===== src/rtl/icache_pkg.sv =====
// Shared types and address-field helpers for the direct-mapped instruction cache.
package icache_pkg;

  typedef enum logic {IDLE, REFILL} icache_state_t;

  localparam logic [31:0] NOP_INSTR = 32'h0000_0000;

  // Word offset within a line: pc[off_w+1:2].
  function automatic logic [31:0] get_off(input logic [31:0] pc, input int unsigned off_w);
    logic [31:0] mask;
    mask = (32'd1 << off_w) - 32'd1;
    return (pc >> 2) & mask;
  endfunction

  // Line index: pc[off_w+idx_w+1:off_w+2].
  function automatic logic [31:0] get_idx(input logic [31:0] pc, input int unsigned off_w,
                                          input int unsigned idx_w);
    logic [31:0] mask;
    mask = (32'd1 << idx_w) - 32'd1;
    return (pc >> (off_w + 2)) & mask;
  endfunction

  // Tag: everything above the index field.
  function automatic logic [31:0] get_tag(input logic [31:0] pc, input int unsigned off_w,
                                          input int unsigned idx_w);
    return pc >> (off_w + idx_w + 2);
  endfunction

endpackage


===== src/rtl/icache_store.sv =====
// Valid/tag/data arrays for the instruction cache: asynchronous read, one refill write port.
module icache_store
  import icache_pkg::*;
#(
  parameter int unsigned LINES = 16,
  parameter int unsigned WORDS = 4,
  parameter int unsigned IDX_W = $clog2(LINES),
  parameter int unsigned OFF_W = $clog2(WORDS),
  parameter int unsigned TAG_W = 32 - 2 - OFF_W - IDX_W
) (
  input  logic             clk,
  input  logic             reset,
  input  logic [IDX_W-1:0] rd_idx,
  input  logic [OFF_W-1:0] rd_off,
  output logic             rd_valid,
  output logic [TAG_W-1:0] rd_tag,
  output logic [31:0]      rd_data,
  input  logic             wr_en,
  input  logic [IDX_W-1:0] wr_idx,
  input  logic [OFF_W-1:0] wr_off,
  input  logic [31:0]      wr_data,
  input  logic             line_set,
  input  logic [TAG_W-1:0] line_tag,
  input  logic             flush
);

  logic [LINES-1:0] valid_q;
  logic [TAG_W-1:0] tag_q  [LINES];
  logic [31:0]      data_q [LINES*WORDS];

  assign rd_valid = valid_q[rd_idx];
  assign rd_tag   = tag_q[rd_idx];
  assign rd_data  = data_q[{rd_idx, rd_off}];

  // Flush wins over line_set so a pending invalidate also drops the line just filled.
  always_ff @(posedge clk) begin
    if (reset) begin
      valid_q <= '0;
    end else if (flush) begin
      valid_q <= '0;
    end else if (line_set) begin
      valid_q[wr_idx] <= 1'b1;
    end
  end

  always_ff @(posedge clk) begin
    if (line_set) begin
      tag_q[wr_idx] <= line_tag;
    end
    if (wr_en) begin
      data_q[{wr_idx, wr_off}] <= wr_data;
    end
  end

endmodule


===== src/rtl/icache_dm.sv =====
// Direct-mapped read-only instruction cache with a line-refill FSM toward word-wide memory.
module icache_dm
  import icache_pkg::*;
#(
  parameter int unsigned LINES = 16,
  parameter int unsigned WORDS = 4
) (
  input  logic        clk,
  input  logic        reset,
  input  logic [31:0] pc,
  output logic [31:0] instr,
  output logic        stall,
  input  logic        invalidate,
  output logic        mem_req,
  output logic [31:0] mem_addr,
  input  logic        mem_ack,
  input  logic [31:0] mem_rdata
);

  localparam int unsigned IDX_W = $clog2(LINES);
  localparam int unsigned OFF_W = $clog2(WORDS);
  localparam int unsigned TAG_W = 32 - 2 - OFF_W - IDX_W;

  localparam logic [OFF_W-1:0] LAST_WORD = OFF_W'(WORDS - 1);

  icache_state_t    state_q;
  logic [TAG_W-1:0] miss_tag_q;
  logic [IDX_W-1:0] miss_idx_q;
  logic [OFF_W-1:0] cnt_q;
  logic             inv_pend_q;

  logic [TAG_W-1:0] tag;
  logic [IDX_W-1:0] idx;
  logic [OFF_W-1:0] off;

  logic             rd_valid;
  logic [TAG_W-1:0] rd_tag;
  logic [31:0]      rd_data;

  logic hit;
  logic fill_ack;
  logic fill_last;
  logic flush;

  assign tag = TAG_W'(get_tag(pc, OFF_W, IDX_W));
  assign idx = IDX_W'(get_idx(pc, OFF_W, IDX_W));
  assign off = OFF_W'(get_off(pc, OFF_W));

  // Reset is folded in so the reset cycle itself never reports a hit or a request.
  assign hit       = !reset && (state_q == IDLE) && rd_valid && (rd_tag == tag);
  assign mem_req   = !reset && (state_q == REFILL);
  assign fill_ack  = mem_req && mem_ack;
  assign fill_last = fill_ack && (cnt_q == LAST_WORD);

  assign stall    = !hit;
  assign instr    = hit ? rd_data : NOP_INSTR;
  assign mem_addr = mem_req ? {miss_tag_q, miss_idx_q, cnt_q, 2'b00} : 32'h0;

  // Invalidate acts immediately in IDLE; during a refill it is deferred to the final word.
  assign flush = !reset && (((state_q == IDLE) && invalidate) ||
                            (fill_last && (inv_pend_q || invalidate)));

  icache_store #(
    .LINES(LINES),
    .WORDS(WORDS),
    .IDX_W(IDX_W),
    .OFF_W(OFF_W),
    .TAG_W(TAG_W)
  ) u_store (
    .clk      (clk),
    .reset    (reset),
    .rd_idx   (idx),
    .rd_off   (off),
    .rd_valid (rd_valid),
    .rd_tag   (rd_tag),
    .rd_data  (rd_data),
    .wr_en    (fill_ack),
    .wr_idx   (miss_idx_q),
    .wr_off   (cnt_q),
    .wr_data  (mem_rdata),
    .line_set (fill_last),
    .line_tag (miss_tag_q),
    .flush    (flush)
  );

  always_ff @(posedge clk) begin
    if (reset) begin
      state_q    <= IDLE;
      miss_tag_q <= '0;
      miss_idx_q <= '0;
      cnt_q      <= '0;
      inv_pend_q <= 1'b0;
    end else begin
      unique case (state_q)
        IDLE: begin
          inv_pend_q <= 1'b0;
          if (!hit) begin
            state_q    <= REFILL;
            miss_tag_q <= tag;
            miss_idx_q <= idx;
            cnt_q      <= '0;
          end
        end
        REFILL: begin
          if (invalidate) begin
            inv_pend_q <= 1'b1;
          end
          if (mem_ack) begin
            cnt_q <= cnt_q + OFF_W'(1);
            if (cnt_q == LAST_WORD) begin
              state_q    <= IDLE;
              inv_pend_q <= 1'b0;
            end
          end
        end
        default: state_q <= IDLE;
      endcase
    end
  end

endmodule


===== config.mk =====
export PLATFORM = ihp-sg13g2
export DESIGN_NAME = icache_dm
export DESIGN_NICKNAME = d
export VERILOG_FILES = /design/src/rtl/icache_pkg.sv /design/src/rtl/icache_store.sv /design/src/rtl/icache_dm.sv
export SDC_FILE = /design/constraint.sdc
export NUM_CORES = 2
export LEC_CHECK = 0
export BUFFER_PORTS_ARGS = -buffer_cell sg13g2_buf_2
export CORE_MARGIN = 17
export CORE_UTILIZATION = 55
export CTS_CLUSTER_SIZE = 4
export DETAILED_ROUTE_END_ITERATION = 16
export PLACE_DENSITY = 0.79
export SYNTH_ARGS = -nofsm -noshare
export SYNTH_HDL_FRONTEND = slang
export SYNTH_HIERARCHICAL = 1
export SYNTH_SLANG_ARGS = --single-unit

===== constraint.sdc =====
create_clock -name clk -period 3.1 [get_ports clk]
set_input_delay 0.465 -clock clk [delete_from_list [all_inputs] [get_ports clk]]
set_output_delay 0.465 -clock clk [all_outputs]
set_load 0.03 [all_outputs]

==> run summary <==
Status = finished, violations left
Total gr overflow = 0
Share of cells above drive strength 1 = 0.1365
Slew @ Worst Pin = 0.6676 ns
Total number of vias = 71920
Crit Path Category = in -> out
CTS max path bufs = 4
Initial antenna violation count = 12
Post-synthesis sequential area ratio = 0.5678
Num ports = 134
CTS Buf Count = 765
Cts hold-fix bufs = 0
Floorplan row count = 164
Pins over their fanout limit = 1
Minimum clock period = 3.012 ns
Routed WL per cell = 42.33 microns
Share of the synthesized area in the top cell type = 0.5678
Clk root buf = buf_16
Largest net degree at the start of global routing = 17
Most used cell, CP = buf_8
RR Startpoint = state_q$_SDFF_PP0_
Die Area = 432600 sq um
Critical path fanouts, max = 8
Vias in the first global route = 76570
Worst Hold Path Cells = 3
Maxcap violations = 0
Slew Viols, Final = 0
Pre-CTS setup slack = -0.5669 ns
R2R cell count = 9
Slowest cell on the critical path = mux4_1
Max VDD drop = 20930 uV
Final Hold Fails = 0
CP cell instances = buf_4, buf_2, buf_8, buf_1, mux4_1, mux4_1, xor2_1, nor4_2, nand3_1, buf_4, nor2_2, buf_8, buf_16, buf_8, and2_1, buf_8
Starting density of the core = 0.5540
Seq cells post-synth = 2480
Post-synthesis cell count = 7273
Distinct cell type count after synthesis = 34
Critical path required time = 2.63 ns
Total power = 98.84 mW
Leakage = 9859 nW
CTS sink cnt = 2480
Pre-Repair DR Iteration Count = 5
Die width = 657.8 microns
Critical Path AT = 2.55 ns
Clock Skews = 0.01769 ns
Drt initial violations = 4469
First-pass GRT wire length = 676.1 mm
Hold Crit Class = in -> reg
# Taps = 0
Avg Synthesized Cell Area = 29.42 sq um
Final #Nets = 11240
CTS tree = done
Synth Cell Area = 214000 sq um
Synth top area cells = dfrbpq_1, mux2_1, mux4_1, buf_8, buf_1
Reg clk slew, reported paths = 0.02 ns
Synth warn = 4
Startpoint types = input port
DR WL Metal3 = 203.2 mm
Fin crit share = 0.9715
Worst Setup End Kind = primary output
Synth area leader = dfrbpq_1
Total wire length = 473.8 mm
Hold_sp = invalidate
Vias/cell = 6.425
DRT Metal2 WL = 248.2 mm
H-tree Lvls = 7
Port bufs = 129
GPL Wtd Cong = 0.4712
Hold_ws = 0.1977 ns
Drc violations = 0
RSZ-0062 raised after global routing = true
Metal4 wire length = 21.85 mm
Layout area overhead = 26.27%
Overall routing resource usage = 0.1365
Final HPWL DP = 335.1 mm
Core Region = 386200 sq um
Die H = 657.8 microns
Max incr delay on CP = 0.26 ns
FMAX = 332.0 MHz
# setup viols final = 0
Failing checks = max-fanout violations
Clock insertion delay at the later pin of the skew report = 0.49 ns
Slew margin rel. = 0.7338
Top_reg_cell synth = dfrbpq_1
Post-route setup slack = 0.08823 ns
Crit. Startpoint = pc[6]
ANT nets after route = 0
Power Density = 365.8 nW/um^2
## power breakdown
| part | internal, mW | switching (mW) | total [mW] |
|---|---|---|---|
| clock network | 36.6 | 13.4 | 50.0 |
| registers | 44.7 | 0.363 | 45.0 |
| logic | 1.97 | 1.80 | 3.78 |
| total | 83.3 | 15.5 | 98.8 |
## layout by cell type (no fill, tap or decap), types with 82 or more instances in the layout
cell and n:
nor2_1 89, buf_2 375, nand2_1 82, mux4_1 685, tiehi 2480, buf_16 806
buf_4 126, dfrbpq_1 2472, mux2_1 2586, buf_8 158, buf_1 845
## final timing paths
check                                          to  slack, ns
setup reg to reg   u_store/data_q[3][4]$_DFFE_PP_       0.40
setup / recovery                        instr[25]       0.09
hold reg to reg   u_store/valid_q[0]$_SDFFE_PP0P_       0.29
hold / removal              inv_pend_q$_SDFF_PP0_       0.20
## layout make-up
class                   count  area [sq um]
clock buffers             785         35610
inverters                  16         99.79
diodes                      5         27.22
multi-input cells        3900         78900
repair buffers           1525         16040
tie cells                2482         18010
fillers                 14310        116000
flip-flops and latches   2480        121500
## Yosys cell counts, types with 11 or more instances
master    instances
and2_1           73
nand2_1          82
mux2_1         2586
buf_16           16
buf_4           147
buf_8           333
a22oi_1          55
xor2_1           24
buf_2            50
a21oi_1          41
mux4_1          685
inv_1            11
o21ai_1          39
dfrbpq_1       2480
nand3_1          42
buf_1           328
nand2b_1         37
nor2b_1          67
nor2_2           30
nor2_1           90
## metal layers
layer,global-route usage,share of wire,up-vias
Metal1,-,-,34970
Metal2,0.3325,0.52,35110
Metal3,0.2143,0.43,1788
Metal4,0.01077,0.046,52
Metal5,0.0001316,0.0010,-
## cell families (layout without fill, tap and decap cells)
group | after synthesis | in the layout | share of synthesized area
flops | 2480 | 2480 | 0.5678
mux | 3271 | 3271 | 0.3412
xor+xnor | 24 | 24 | 0.001628
other cells | 3 | 2487 | 0.0001018
buf+inv | 890 | 2326 | 0.06378
simple gates | 457 | 457 | 0.01847
compound gates | 148 | 148 | 0.007011
## through the flow
stage                     cells   TNS (ns)  cell area, sq um    util
final                     11190          0            270200  0.6996
after global routing      11190    -0.9474            270200  0.6995
after CTS                 11180  -0.003128            269900  0.6987
after detailed placement  10390     -8.114            233600  0.6048
after global placement    10390     -7.020            233600  0.6048
after floorplan            9752          0            232000       -
## flip-flops by register name, summed over array words and instances, names as in the netlist
name and flops:
state_q 1, u_store/tag_q 384, inv_pend_q 1, cnt_q 2, miss_tag_q 24, u_store/data_q 2048
miss_idx_q 4, u_store/valid_q 16
## critical path, delay by kind of cell
family	cells	cell delay, ns
mux	2	0.46
buf+inv	9	0.95
simple gates	4	0.53
xor+xnor	1	0.11
## timing repair
item,CTS,global route
pin swaps,17,14
hold endpoints to repair,0,0
endpoints found under the setup margin,32,31
setup buffers,8,7
resized for setup,70,48
No activity file was read; power rests on OpenSTA's default activity.
